<file path="config.mk">
export PLATFORM = asap7
export DESIGN_NAME = button_repeat
export DESIGN_NICKNAME = d
export VERILOG_FILES = /design/src/rtl/button_repeat.sv
export SDC_FILE = /design/constraint.sdc
export NUM_CORES = 1
export LEC_CHECK = 0
export ABC_CLOCK_PERIOD_IN_PS = 205
export BUFFER_PORTS_ARGS = -buffer_cell BUFx2_ASAP7_75t_R
export CAP_MARGIN = 40
export CORE_UTILIZATION = 35
export CORNER = BC
export CTS_BUF_LIST = BUFx8_ASAP7_75t_R
export CTS_CLUSTER_SIZE = 40
export DETAILED_ROUTE_END_ITERATION = 6
export SLEW_MARGIN = 20
export SYNTH_ARGS = -nofsm -noshare
export SYNTH_HDL_FRONTEND = slang
export SYNTH_SLANG_ARGS = --single-unit
export TNS_END_PERCENT = 30
</file>
<file path="constraint.sdc">
# times in ps, capacitances in fF
create_clock -name i_CLK -period 205 [get_ports i_CLK]
set_input_delay 10.25 -clock i_CLK [delete_from_list [all_inputs] [get_ports i_CLK]]
set_output_delay 10.25 -clock i_CLK [all_outputs]
set_load 3 [all_outputs]
</file>
<file path="src/rtl/button_repeat.sv">
// -----------------------------------------------------------------------------
// button_repeat
// Two-channel push-button conditioner for increment/decrement keys.
// Each raw active-low key is synchronised, debounced and turned into fixed-width
// active-low pulses: one pulse on press, then auto-repeat while the key is held.
// Holding both keys at once engages an interlock under which neither channel
// fires until both keys have been released.
//
// Ports:
//   i_CLK      system clock
//   i_RST      asynchronous active-low reset
//   i_btn_inc  raw increment key, active-low, asynchronous to i_CLK
//   i_btn_dec  raw decrement key, active-low, asynchronous to i_CLK
//   o_inc_btn  conditioned increment pulse, active-low, idle high (registered)
//   o_dec_btn  conditioned decrement pulse, active-low, idle high (registered)
//   o_lock     high while the both-pressed interlock is active (registered)
//
// Channel index 0 is the increment key, index 1 the decrement key.
// -----------------------------------------------------------------------------
module button_repeat #(
    parameter int unsigned DEBOUNCE_CYC = 1000000,
    parameter int unsigned HOLD_CYC     = 25000000,
    parameter int unsigned REPEAT_CYC   = 5000000,
    parameter int unsigned PULSE_CYC    = 2
) (
    input  logic i_CLK,
    input  logic i_RST,
    input  logic i_btn_inc,
    input  logic i_btn_dec,
    output logic o_inc_btn,
    output logic o_dec_btn,
    output logic o_lock
);

    localparam int unsigned TIMER_MAX = (HOLD_CYC > REPEAT_CYC) ? HOLD_CYC : REPEAT_CYC;
    localparam int unsigned DEB_W     = $clog2(DEBOUNCE_CYC + 1);
    localparam int unsigned TMR_W     = $clog2(TIMER_MAX + 1);
    localparam int unsigned PLS_W     = $clog2(PULSE_CYC + 1);

    localparam logic [DEB_W-1:0] DEB_LIMIT  = DEB_W'(DEBOUNCE_CYC);
    localparam logic [DEB_W-1:0] DEB_ZERO   = {DEB_W{1'b0}};
    localparam logic [DEB_W-1:0] DEB_ONE    = DEB_W'(32'd1);
    localparam logic [TMR_W-1:0] TMR_HOLD   = TMR_W'(HOLD_CYC);
    localparam logic [TMR_W-1:0] TMR_REPEAT = TMR_W'(REPEAT_CYC);
    localparam logic [TMR_W-1:0] TMR_ZERO   = {TMR_W{1'b0}};
    localparam logic [TMR_W-1:0] TMR_ONE    = TMR_W'(32'd1);
    localparam logic [PLS_W-1:0] PLS_LOAD   = PLS_W'(PULSE_CYC);
    localparam logic [PLS_W-1:0] PLS_ZERO   = {PLS_W{1'b0}};
    localparam logic [PLS_W-1:0] PLS_ONE    = PLS_W'(32'd1);

    typedef enum logic [1:0] {
        ST_IDLE   = 2'd0,
        ST_HOLD   = 2'd1,
        ST_REPEAT = 2'd2,
        ST_LOCK   = 2'd3
    } state_t;

    logic [1:0]       raw_s;
    logic [1:0]       sync1_r;
    logic [1:0]       sync2_r;
    logic [1:0]       deb_r;
    logic [1:0]       deb_n_s;
    logic [DEB_W-1:0] deb_cnt_r   [2];
    logic [DEB_W-1:0] deb_cnt_n_s [2];
    state_t           state_r     [2];
    state_t           state_n_s   [2];
    logic [TMR_W-1:0] timer_r     [2];
    logic [TMR_W-1:0] timer_n_s   [2];
    logic [PLS_W-1:0] pls_cnt_r   [2];
    logic [PLS_W-1:0] pls_cnt_n_s [2];
    logic [1:0]       fire_s;
    logic             both_pressed_s;
    logic             both_released_s;
    logic [1:0]       btn_out_r;
    logic             lock_r;

    assign raw_s = {i_btn_dec, i_btn_inc};

    // Two-flop synchroniser for the raw keys; idles at released (1).
    always_ff @(posedge i_CLK or negedge i_RST) begin
        if (!i_RST) begin
            sync1_r <= 2'b11;
            sync2_r <= 2'b11;
        end else begin
            sync1_r <= raw_s;
            sync2_r <= sync1_r;
        end
    end

    // Debounce: count cycles of disagreement; adopt the new level once the count hits the limit.
    always_comb begin
        for (int ch = 0; ch < 2; ch++) begin
            deb_n_s[ch]     = deb_r[ch];
            deb_cnt_n_s[ch] = DEB_ZERO;
            if (sync2_r[ch] == deb_r[ch]) begin
                deb_cnt_n_s[ch] = DEB_ZERO;
            end else if (deb_cnt_r[ch] == DEB_LIMIT) begin
                deb_n_s[ch]     = sync2_r[ch];
                deb_cnt_n_s[ch] = DEB_ZERO;
            end else begin
                deb_cnt_n_s[ch] = deb_cnt_r[ch] + DEB_ONE;
            end
        end
    end

    // Debounced levels and their stability counters.
    always_ff @(posedge i_CLK or negedge i_RST) begin
        if (!i_RST) begin
            deb_r <= 2'b11;
            for (int ch = 0; ch < 2; ch++) begin
                deb_cnt_r[ch] <= DEB_ZERO;
            end
        end else begin
            deb_r <= deb_n_s;
            for (int ch = 0; ch < 2; ch++) begin
                deb_cnt_r[ch] <= deb_cnt_n_s[ch];
            end
        end
    end

    assign both_pressed_s  = (deb_r == 2'b00);
    assign both_released_s = (deb_r == 2'b11);

    // Per-channel press/hold/repeat FSM. The timer is loaded only when a pulse
    // fires, so a fire happens on the cycle the timer would step from 1 to 0.
    // Both-pressed forces every channel into LOCK, so the two FSMs always
    // enter and leave LOCK together.
    always_comb begin
        for (int ch = 0; ch < 2; ch++) begin
            state_n_s[ch] = state_r[ch];
            timer_n_s[ch] = timer_r[ch];
            fire_s[ch]    = 1'b0;
            case (state_r[ch])
                ST_IDLE: begin
                    if (both_pressed_s) begin
                        state_n_s[ch] = ST_LOCK;
                    end else if (!deb_r[ch]) begin
                        fire_s[ch]    = 1'b1;
                        timer_n_s[ch] = TMR_HOLD;
                        state_n_s[ch] = ST_HOLD;
                    end else begin
                        state_n_s[ch] = ST_IDLE;
                    end
                end
                ST_HOLD, ST_REPEAT: begin
                    if (both_pressed_s) begin
                        state_n_s[ch] = ST_LOCK;
                    end else if (deb_r[ch]) begin
                        state_n_s[ch] = ST_IDLE;
                    end else if (timer_r[ch] <= TMR_ONE) begin
                        fire_s[ch]    = 1'b1;
                        timer_n_s[ch] = TMR_REPEAT;
                        state_n_s[ch] = ST_REPEAT;
                    end else begin
                        timer_n_s[ch] = timer_r[ch] - TMR_ONE;
                    end
                end
                ST_LOCK: begin
                    if (both_released_s) begin
                        state_n_s[ch] = ST_IDLE;
                    end else begin
                        state_n_s[ch] = ST_LOCK;
                    end
                end
                default: begin
                    state_n_s[ch] = ST_IDLE;
                    timer_n_s[ch] = TMR_ZERO;
                end
            endcase
        end
    end

    // Pulse down-counter: a running pulse always completes; fires during it are dropped.
    always_comb begin
        for (int ch = 0; ch < 2; ch++) begin
            pls_cnt_n_s[ch] = PLS_ZERO;
            if (pls_cnt_r[ch] != PLS_ZERO) begin
                pls_cnt_n_s[ch] = pls_cnt_r[ch] - PLS_ONE;
            end else if (fire_s[ch]) begin
                pls_cnt_n_s[ch] = PLS_LOAD;
            end else begin
                pls_cnt_n_s[ch] = PLS_ZERO;
            end
        end
    end

    // FSM state, timers, pulse counters and registered outputs.
    always_ff @(posedge i_CLK or negedge i_RST) begin
        if (!i_RST) begin
            for (int ch = 0; ch < 2; ch++) begin
                state_r[ch]   <= ST_IDLE;
                timer_r[ch]   <= TMR_ZERO;
                pls_cnt_r[ch] <= PLS_ZERO;
            end
            btn_out_r <= 2'b11;
            lock_r    <= 1'b0;
        end else begin
            for (int ch = 0; ch < 2; ch++) begin
                state_r[ch]   <= state_n_s[ch];
                timer_r[ch]   <= timer_n_s[ch];
                pls_cnt_r[ch] <= pls_cnt_n_s[ch];
                btn_out_r[ch] <= (pls_cnt_n_s[ch] == PLS_ZERO);
            end
            lock_r <= (state_n_s[0] == ST_LOCK) || (state_n_s[1] == ST_LOCK);
        end
    end

    assign o_inc_btn = btn_out_r[0];
    assign o_dec_btn = btn_out_r[1];
    assign o_lock    = lock_r;

endmodule

</file>
## Yosys cells after proc, flatten, opt, wreduce, memory -nomap -nowiden

Index checks and enable logic that the tools add are counted.

| cells by class | value |
|---|---|
| divide/modulo/power cells | 0 |
| mux-type cells | 45 |
| add/subtract/negate cells | 6 |
| shifts and indexed selects | 0 |
| bitwise gates (word level) | 2 |
| eq/ne operators | 21 |
| $mul | 0 |
| reduce and logical (&&, ||, !) cells | 16 |
| order comparisons | 2 |

Operators by type and width:

| kind | number |
|---|---|
| 25-bit 2-to-1 mux | 10 |
| 25-bit case mux with 2 select lines | 2 |
| 20-bit 2-to-1 mux | 4 |
| 25-bit by 1-bit less-or-equal comparator with 1-bit output (second input constant) | 2 |
| 25-bit by 1-bit subtractor with 25-bit output (second input constant) | 2 |
| 20-bit by 1-bit adder with 20-bit output (second input constant) | 2 |
| 20-bit == test (second input constant) | 2 |
| 2-bit 2-to-1 mux | 13 |
| 2-bit inequality test (second input constant) | 8 |
| 2-bit == test (second input constant) | 7 |
| 1-bit 2-to-1 mux | 12 |
| 2-bit case mux with 3 select lines | 2 |
| 2-bit zero test | 5 |
| 5-bit AND reduction | 2 |
| 2-bit nonzero test | 4 |
| 2-bit by 1-bit == test with 1-bit output (second input constant) | 2 |
| 1-bit case mux with 2 select lines | 2 |
| 2-bit AND reduction | 2 |
| 2-bit OR reduction | 2 |
| 2-bit by 1-bit subtractor with 2-bit output (second input constant) | 2 |
| 1-bit == test | 2 |
| 1-bit NOT | 2 |
| 1-bit logical OR | 1 |

| storage, ports and cells | value |
|---|---|
| memories kept | 0 |
| bits of input ports | 4 |
| memory bits (read-only) | 0 |
| bits in latches | 0 |
| bits in writable memories | 0 |
| bits in registers | 107 |

## Logic depth before layout (Yosys ltp)

Gate-level depths: netlist of run 1.

| depth | value |
|---|---|
| depth after elaboration | 8 |
| mapped depth | 7 |

## Worst setup path before layout of run 1

Ideal clock, no wire load.

| timing | value |
|---|---|
| path kind | flip-flop to flip-flop |
| start point | register deb_cnt_r[20] (netlist bit) |
| end point | register deb_cnt_r[36] (netlist bit) |
| required time | 190.4 ps |
| path buffers | 1 |
| slack | -26.2 ps |
| arrival | 216.5 ps |
| stages on the path, launching flop included | 7 |
| period minus slack after synthesis | 231.2 ps |
| cells stage by stage | DFFASRHQNx1 -> OR5x1 -> BUFx2 -> OR5x1 -> OR3x1 -> XOR2x2 -> AND2x2 |

RTL lines:

| element | RTL line | RTL |
|---|---|---|
| from (decl) | 63 | `logic [DEB_W-1:0] deb_cnt_r [2];` |
| from (signal, indexed assignment) | 116 | `deb_cnt_r[ch] <= deb_cnt_n_s[ch];` |

==> results of run 1 <==
==> registers in the layout, summed over array words and instances, names as in the netlist <==
register and count:
timer_r 50, deb_cnt_r 40, pls_cnt_r 4, state_r 4, btn_out_r 2, deb_r 2
sync1_r 2, sync2_r 2, o_lock 1
==> metrics by stage <==
stage                     worst slack, ps  instances
after floorplan                     -22.4        643
after global placement              -3.96        851
after detailed placement            -5.87        851
after CTS                           -6.41        877
after global routing                -9.10        888
final                               -7.51        888
==> power groups by stage <==
stage | logic [mW] | registers, mW | clock network [mW]
2_1_floorplan | 0.0355 | 0.476 | 0
3_3_place_gp | 0.0686 | 0.473 | 0
3_5_place_dp | 0.0691 | 0.473 | 0
4_1_cts | 0.0730 | 0.460 | 0.530
5_1_grt | 0.0788 | 0.460 | 0.551
6_report | 0.0733 | 0.460 | 0.522
==> final cells by class <==
type | count | area [µm²]
Clock buffer | 10 | 1.75
Clock inverter | 5 | 0.671
Fill cell | 1115 | 127
Inverter | 37 | 1.63
Multi-Input combinational cell | 371 | 39.7
Sequential cell | 107 | 40.6
Tap cell | 112 | 3.27
Tie cell | 107 | 4.68
Timing Repair Buffer | 139 | 12.2
==> critical path: cells and delay by family, from the launching register on <==
kind | cells | cell delay (ps)
xor gates and xnor gates | 1 | 25
DFF | 1 | 44
and+or+nand+nor | 4 | 128
==> kinds of logic (layout without fill, tap and decap cells) <==
group | Yosys count | after routing | share of synthesized area
adders and majority gates | 1 | 1 | 0.00159
other | 1 | 107 | 0.000529
xor gates and xnor gates | 30 | 30 | 0.0584
DFF | 107 | 107 | 0.491
AOI/OAI and AO/OA | 96 | 96 | 0.130
and+or+nand+nor | 244 | 244 | 0.279
buffers and inverters | 58 | 191 | 0.0402
==> final timing paths <==
path | startpoint | to | slack [ps]
max | deb_cnt_r[0] | deb_cnt_r[15] | -8
min | i_RST | timer_r[7] | -2
max reg2reg | deb_cnt_r[0] | deb_cnt_r[15] | -8
min reg2reg | sync1_r[1] | sync2_r[1] | 28
max in group asynchronous | i_RST | deb_cnt_r[7] | 121
min in group i_CLK | i_btn_inc | sync1_r[0] | 10
==> layer usage <==
layer,vias up,part of all wire,track usage,wire (µm)
M7,-,0,0,0
M1,2264,-,-,-
M3,190,0.55,0.141,839
M2,3330,0.39,0.140,602
M5,0,0.012,0.0115,18
M6,0,0,0,0
M4,19,0.049,0.0156,75
==> synthesized netlist by cell type (2+ instances only) <==
cell type	n
DFFASRHQNx1	107
AND3x1	56
NAND2x1	45
INVx1	37
AND2x2	28
AND4x1	28
OA21x2	24
XOR2x2	23
OR3x1	20
OAI21x1	19
AO21x1	17
BUFx2	17
AOI21x1	15
NOR2x1	14
AND5x1	12
OR2x2	12
OR4x1	11
OA211x2	7
AO32x1	6
XNOR2x2	6
OR5x1	5
AND4x2	3
OR3x4	3
AND3x4	2
AOI211x1	2
BUFx3	2
BUFx6f	2
==> what timing repair did <==
action	4_1_cts	5_1_grt
resized for setup	4	9
cloned	0	1
setup buffers	2	10
setup endpoints to repair	10	24
endpoints found under the hold margin	24	0
hold buffers	9	0
pin swaps	2	18
==> results.py, run 1 <==
metrics = {
    "grt": {
        "first_global_vias": 5597,
        "grt_max_degree": 37,
        "grt_overflow": 0,
        "grt_use_total": 0.0636,
        "grt_pass1_wl_mm": 2.57,
    },
    "setup_path": {
        "crit_fanout": 4,
        "cp_cell_sequence": "OR5x2 > OR4x2 > OR3x4 > XOR2x2 > AND2x2",
        "crit_arrival_ps": 243,
        "crit_path_start_kind": "flop",
        "setup.worst_path.class": "reg -> reg",
        "cp.required_ps": 235,
        "r2r.worst_path.cells": 5,
        "slowest_stage": "DFFASRHQNx1",
        "crit_path_max_incr_delay_ps": 44,
        "endpoint_kind": "flop",
    },
    "pwr": {
        "pwr-share-comb": 0.069,
        "power_mw": 1.06,
        "power.switching_mw": 0.337,
        "clkPwrFrac": 0.495,
        "p_leak_nw": 64.9,
        "sw_frac_of_total": 0.319,
        "power_density_mw_per_mm2": 10100,
        "seqPwrFrac": 0.436,
        "p_int_mw": 0.718,
        "ir_worst_vdd_mv": 4.82,
    },
    "yosys": {
        "syn_inst": 537,
        "synth_warnings": 1,
        "synth.avg_cell_area_um2": 0.154,
        "yosysTopAreaCell": "DFFASRHQNx1",
        "synth.top_cell.area_share": 0.491,
        "synthArstFlopShare": 1.00,
        "synth-seq-cells": 107,
        "synth_top_flop_cell": "DFFASRHQNx1",
        "syn_area_um2": 82.7,
        "synth_area_leaders": "DFFASRHQNx1 (49%), AND3x1 (5.9%), NAND2x1 (4.8%)",
        "synth_seq_area_share": 0.491,
        "netlist-cell-type-count": 41,
    },
    "timing": {
        "skew_ps": 4.39,
        "slew_violations": 0,
        "final-hold-violation-count": 5,
        "max_slew_margin": 0.512,
        "finalSetupTns_ps": -15.6,
        "hold_slack_ps": -2.21,
        "period_share": 1.04,
        "worst_pin_slew_ps": 156,
        "rsz0062_at_grt": "true",
        "max_freq_mhz": 4710,
        "setup_viol": 5,
        "period_minus_slack_ps": 213,
        "final.setup.worst_slack_ps": -7.51,
    },
    "drt": {
        "wire_per_inst_um": 1.73,
        "viasPerCell": 6.53,
        "remaining_drc_errors": 0,
        "dr.pass1.iters": 4,
        "initialDrtViolationCount": 113,
        "routed_wl_mm": 1.54,
        "dr_total_vias": 5803,
        "postRouteAntennaNets": 0,
    },
    "flow_run": {
        "max_cap_violations": 0,
    },
    "placed_design": {
        "gp_congestion": 0.557,
        "place_area_um2": 99.6,
        "portBuffers": 6,
        "dp_hpwl_mm": 1.12,
    },
    "min_path": {
        "holdCritPathClass": "in -> async",
    },
    "clock_tree": {
        "clk_pin_slew_worst_paths_ps": 19,
        "insertion_delay_ps": 45,
        "clock_sink_count": 107,
        "h-tree-depth": 3,
        "cts_buffers": 9,
        "root_buffer": "BUFx8",
        "cts_tree": "built",
        "cts_buffer_depth": 2,
    },
    "floorplan": {
        "dieHeight_um": 17.4,
        "fp.dieW_um": 17.4,
        "dieArea_um2": 302,
        "rows": 56,
        "io_pins": 7,
        "start_util": 0.356,
        "core_region_area_um2": 232,
    },
    "final_layout": {
        "n_antenna_cell": 0,
        "drive_gt1_frac": 0.363,
        "layout.nets": 776,
        "area_growth_pct": 26.5,
        "final_common_cell": "BUFx3",
        "layout_common_cells": "BUFx3 (119), DFFASRHQNx1 (107), TIEHIx1 (107)",
        "postLayoutCellArea_um2": 105,
        "fin_util": 0.451,
    },
    "status": {
        "violations": "hold timing, setup timing",
        "status": "complete, but fails checks",
    },
}
Note: power is estimated with default switching activity, not from simulation.
==> run 2, diff against run 1 <==
Settings changed: ABC_CLOCK_PERIOD_IN_PS 205 to 280.
Clock period 205 ps to 280 ps, I/O delays scaled along.
==> results.py, run 2 (synthesized netlist as in run 1, its figures left out) <==
metrics = {
    "final_layout": {
        "top_register": "timer_r",
        "postLayoutCellArea_um2": 93.7,
        "largestRegisters": "timer_r (50), deb_cnt_r (40)",
        "layout_common_cells": "DFFASRHQNx1 (107), TIEHIx1 (107), AND3x1 (56)",
        "largest_reg_flops": 50,
        "drive_gt1_frac": 0.241,
        "n_antenna_cell": 0,
        "stdcell_count": 781,
        "area_growth_pct": 13.3,
        "layout.nets": 668,
    },
    "setup_path": {
        "reg2reg_slack_ps": 35,
        "crit_end": "timer_r[18]",
        "crit_path_start_kind": "flop",
        "crit_arrival_ps": 273,
        "r2r.worst_path.cells": 5,
        "setup.worst_path.class": "reg -> reg",
        "crit_top_cell": "NAND2x1",
        "endpoint_kind": "flop",
        "timing.rr.end": "timer_r[18]",
        "path_buf_inv": 0,
        "cp.required_ps": 308,
        "crit_fanout": 17,
        "startpoint": "timer_r[8]",
        "cp_cell_sequence": "AND4x1 > AND4x2 > NAND2x1 > AO21x1 > NAND2x1",
        "crit_path_max_incr_delay_ps": 58,
        "cp.depth": 5,
        "slowest_stage": "DFFASRHQNx1",
        "crit_family": "simple AND/OR/NAND/NOR gates",
        "reg2reg_from": "timer_r[8]",
    },
    "clock_tree": {
        "clock_sink_count": 107,
        "post_cts_resized": 0,
        "insertion_delay_ps": 43,
        "cts_buffers": 9,
        "h-tree-depth": 3,
        "root_buffer": "BUFx8",
        "cts_tree": "built",
        "cts_buffer_depth": 2,
        "clk_pin_slew_worst_paths_ps": 15,
    },
    "drt": {
        "remaining_drc_errors": 0,
        "dr.pass1.iters": 4,
        "dr_total_vias": 5354,
        "routed_wl_mm": 1.41,
        "viasPerCell": 6.86,
        "initialDrtViolationCount": 176,
        "postRouteAntennaNets": 0,
        "wire_per_inst_um": 1.80,
    },
    "pwr": {
        "power_mw": 0.751,
        "p_leak_nw": 48.1,
        "ir_worst_vdd_mv": 4.15,
        "power_density_mw_per_mm2": 8010,
    },
    "floorplan": {
        "start_util": 0.356,
        "dieHeight_um": 17.4,
        "rows": 56,
        "core_region_area_um2": 232,
        "dieArea_um2": 302,
        "io_pins": 7,
        "fp.dieW_um": 17.4,
    },
    "grt": {
        "grt_pass1_wl_mm": 2.40,
        "grt_use_total": 0.0594,
        "grt_overflow": 0,
        "grt_max_degree": 35,
        "first_global_vias": 5144,
    },
    "timing": {
        "max_freq_mhz": 4080,
        "period_minus_slack_ps": 245,
        "final.setup.worst_slack_ps": 34.7,
        "period_share": 0.876,
        "worst_pin_slew_ps": 135,
        "finalSetupTns_ps": 0,
        "slew_violations": 0,
        "setup_viol": 0,
        "skew_ps": 3.00,
        "max_slew_margin": 0.577,
        "rsz0062_at_grt": "false",
        "final-hold-violation-count": 0,
    },
    "placed_design": {
        "gp_congestion": 0.539,
        "placed_cells": 757,
        "dp_hpwl_um": 983,
        "place_area_um2": 90.9,
        "dp_slack_ps": 12.6,
        "portBuffers": 6,
    },
    "min_path": {
        "holdCritPathClass": "in -> async",
    },
    "flow_run": {
        "max_cap_violations": 0,
    },
    "status": {
        "status": "finished clean",
    },
}
run 2: how the worst min path moves through the flow:
| stage | startpoint | endpoint | slack, ps |
|---|---|---|---|
| after floorplan | i_RST | btn_out_r[0] | -12 |
| after global placement | i_btn_inc | sync1_r[0] | 15 |
| after detailed placement | i_btn_inc | sync1_r[0] | 15 |
| after CTS | i_btn_inc | sync1_r[0] | 3 |
| after global routing | i_btn_dec | sync1_r[1] | 2 |
| final | i_RST | deb_cnt_r[6] | 4 |
run 2: power by group:
part | total, mW | leakage, nW | internal, mW | switching, mW
Sequential | 0.340 | 11.0 | 0.335 | 0.00512
Clock | 0.366 | 1.74 | 0.159 | 0.207
Combinational | 0.0446 | 35.4 | 0.0121 | 0.0325
Total | 0.751 | 48.1 | 0.506 | 0.244
run 2: per-stage QoR:
step	util	hold WS, ps
5_1_grt	0.404	2.32
4_1_cts	0.403	2.79
2_1_floorplan	-	-11.8
6_report	0.404	3.66
3_3_place_gp	0.392	15.1
3_5_place_dp	0.392	15.2
run 2: what timing repair did:
item	4_1_cts	5_1_grt
endpoints found under the hold margin	28	0
hold buffers	7	0
endpoints found under the setup margin	0	1
setup buffers	0	1
run 2: final cells by class:
class                           count  area [µm²]
Clock buffer                        9        1.57
Inverter                           37        1.62
Clock inverter                      7       0.539
Tie cell                          107        4.68
Timing Repair Buffer               31        2.70
Sequential cell                   107        40.6
Fill cell                        1092         138
Tap cell                          112        3.27
Multi-Input combinational cell    371        38.7
run 2: layer usage:
| layer | vias to the layer above | global-route usage | routed length [µm] | share of wire |
|---|---|---|---|---|
| M1 | 2048 | - | - | - |
| M2 | 3108 | 0.138 | 580 | 0.41 |
| M3 | 183 | 0.124 | 732 | 0.52 |
| M4 | 15 | 0.0104 | 69 | 0.049 |
| M5 | 0 | 0.0168 | 24 | 0.017 |
| M6 | 0 | 0 | 0 | 0 |
| M7 | - | 0 | 0 | 0 |
==> run 3, diff against run 2 <==
Settings changed: ABC_CLOCK_PERIOD_IN_PS 280 to not set, RECOVER_POWER set to 100, SLEW_MARGIN 20 to not set.
==> results.py, run 3 (synthesized netlist as in run 1, its figures left out) <==
metrics = {
    "status": {
        "status": "finished clean",
    },
    "clock_tree": {
        "insertion_delay_ps": 43,
        "clk_pin_slew_worst_paths_ps": 15,
        "clock_sink_count": 107,
        "cts_buffers": 9,
        "h-tree-depth": 3,
        "root_buffer": "BUFx8",
        "cts_buffer_depth": 2,
        "post_cts_resized": 0,
        "cts_tree": "built",
    },
    "floorplan": {
        "rows": 56,
        "dieArea_um2": 302,
        "core_region_area_um2": 232,
        "dieHeight_um": 17.4,
        "io_pins": 7,
        "fp.dieW_um": 17.4,
        "start_util": 0.356,
    },
    "final_layout": {
        "n_antenna_cell": 0,
        "drive_gt1_frac": 0.235,
        "layout_common_cells": "DFFASRHQNx1 (107), TIEHIx1 (107), AND3x1 (56)",
        "postLayoutCellArea_um2": 93.3,
        "layout.nets": 668,
        "area_growth_pct": 12.9,
        "largestRegisters": "timer_r (50), deb_cnt_r (40)",
        "largest_reg_flops": 50,
        "top_register": "timer_r",
        "layout.area.seq_um2": 40.6,
        "num-fill-cells": 1102,
        "multi_input_area_um2": 38.7,
    },
    "timing": {
        "final-hold-violation-count": 0,
        "max_freq_mhz": 3990,
        "period_minus_slack_ps": 251,
        "slew_violations": 0,
        "max_slew_margin": 0.597,
        "worst_pin_slew_ps": 129,
        "hold_slack_ps": 2.35,
        "finalSetupTns_ps": 0,
        "skew_ps": 3.07,
        "setup_viol": 0,
        "period_share": 0.895,
        "rsz0062_at_grt": "false",
    },
    "placed_design": {
        "gp_congestion": 0.539,
        "place_area_um2": 90.9,
        "portBuffers": 6,
        "dp_hpwl_um": 983,
    },
    "grt": {
        "grt_overflow": 0,
        "grt_pass1_wl_mm": 2.40,
        "grt_use_total": 0.0594,
        "first_global_vias": 5144,
        "grt_max_degree": 35,
    },
    "drt": {
        "remaining_drc_errors": 0,
        "routed_wl_mm": 1.41,
        "wl_m3_um": 735,
        "wl_m2_um": 583,
        "wire_per_inst_um": 1.81,
        "dr_total_vias": 5379,
        "m4WireLength_um": 68,
        "viasPerCell": 6.89,
        "postRouteAntennaNets": 0,
        "initialDrtViolationCount": 157,
        "dr.pass1.iters": 4,
    },
    "setup_path": {
        "slowest_stage": "DFFASRHQNx1",
        "crit_path_start_kind": "flop",
        "endpoint_kind": "flop",
        "setup.worst_path.class": "reg -> reg",
        "crit_family": "simple AND/OR/NAND/NOR gates",
        "cp_cell_sequence": "AND4x1 > AND4x1 > NAND2x1 > AO21x1 > NAND2x1",
        "path_buf_inv": 0,
        "cp.required_ps": 308,
        "crit_fanout": 17,
        "crit_path_max_incr_delay_ps": 58,
        "crit_arrival_ps": 278,
    },
    "min_path": {
        "holdCritPathClass": "in -> async",
    },
    "pwr": {
        "ir_worst_vdd_mv": 4.09,
        "power_density_mw_per_mm2": 8020,
        "p_leak_nw": 47.3,
    },
    "flow_run": {
        "max_cap_violations": 0,
    },
}
[run 3: cell count changes in the layout (fill, tap and decap cells not counted)]
| cell | change |
|---|---|
| OR5x1 | +1 |
| OR3x2 | -1 |
| OR4x2 | -1 |
| BUFx2 | +10 |
| BUFx3 | -7 |
| OR5x2 | -1 |
| AND4x1 | +1 |
| OR3x1 | +1 |
| OR4x1 | +1 |
| BUFx6f | -3 |
| AND4x2 | -1 |
[run 3: layer usage]
layer	share of wire	track usage
M6	0	0
M7	0	0
M4	0.048	0.0104
M5	0.017	0.0168
M2	0.41	0.138
M3	0.52	0.124
[run 3: area by class of cell]
cell class / count / share of cell area
repair buffers: 31 / 0.0255
tie cells: 107 / 0.0502
well taps: 112 / 0.0350
clock buffers: 9 / 0.0169
inverters: 37 / 0.0173
multi-input cells: 371 / 0.415
clock inverters: 7 / 0.00578
flip-flops and latches: 107 / 0.435
[run 3: timing repair]
item                                    4_1_cts  5_1_grt
hold buffers                                  7        0
setup buffers                                 0        1
endpoints found under the hold margin        28        0
endpoints found under the setup margin        0        1
[run 3: final timing paths]
kind | cells past startpoint | slack (ps) | end | startpoint
hold reg to reg | 1 | 32 | sync2_r[0] | sync1_r[0]
max in group asynchronous | 3 | 171 | btn_out_r[0] | i_RST
setup / recovery | 5 | 29 | timer_r[18] | timer_r[8]
hold / removal | 2 | 2 | deb_cnt_r[6] | i_RST
setup reg to reg | 5 | 29 | timer_r[18] | timer_r[8]
min in group i_CLK | 4 | 5 | sync1_r[1] | i_btn_dec
[run 3: where the power goes]
part / leakage [nW] / switching, mW / internal (mW)
Clock: 1.74 / 0.206 / 0.159
Sequential: 11.0 / 0.00514 / 0.335
Combinational: 34.6 / 0.0323 / 0.0109
Total: 47.3 / 0.243 / 0.505
[run 3: worst reg2reg max path: stages, from the launching register on]
cell and delay [ps]:
DFFASRHQNx1 58, AND4x1 40, AND4x1 43, NAND2x1 12, AO21x1 54, NAND2x1 29
[run 3: stage by stage]
| stage | cells | worst slack [ps] | util | power [mW] |
|---|---|---|---|---|
| after global routing | 781 | 20.4 | 0.402 | 0.775 |
| after floorplan | 643 | 48.8 | - | 0.375 |
| after detailed placement | 757 | 12.6 | 0.392 | 0.391 |
| after global placement | 757 | 18.3 | 0.392 | 0.391 |
| after CTS | 780 | 11.6 | 0.403 | 0.756 |
| final | 781 | 29.4 | 0.402 | 0.748 |
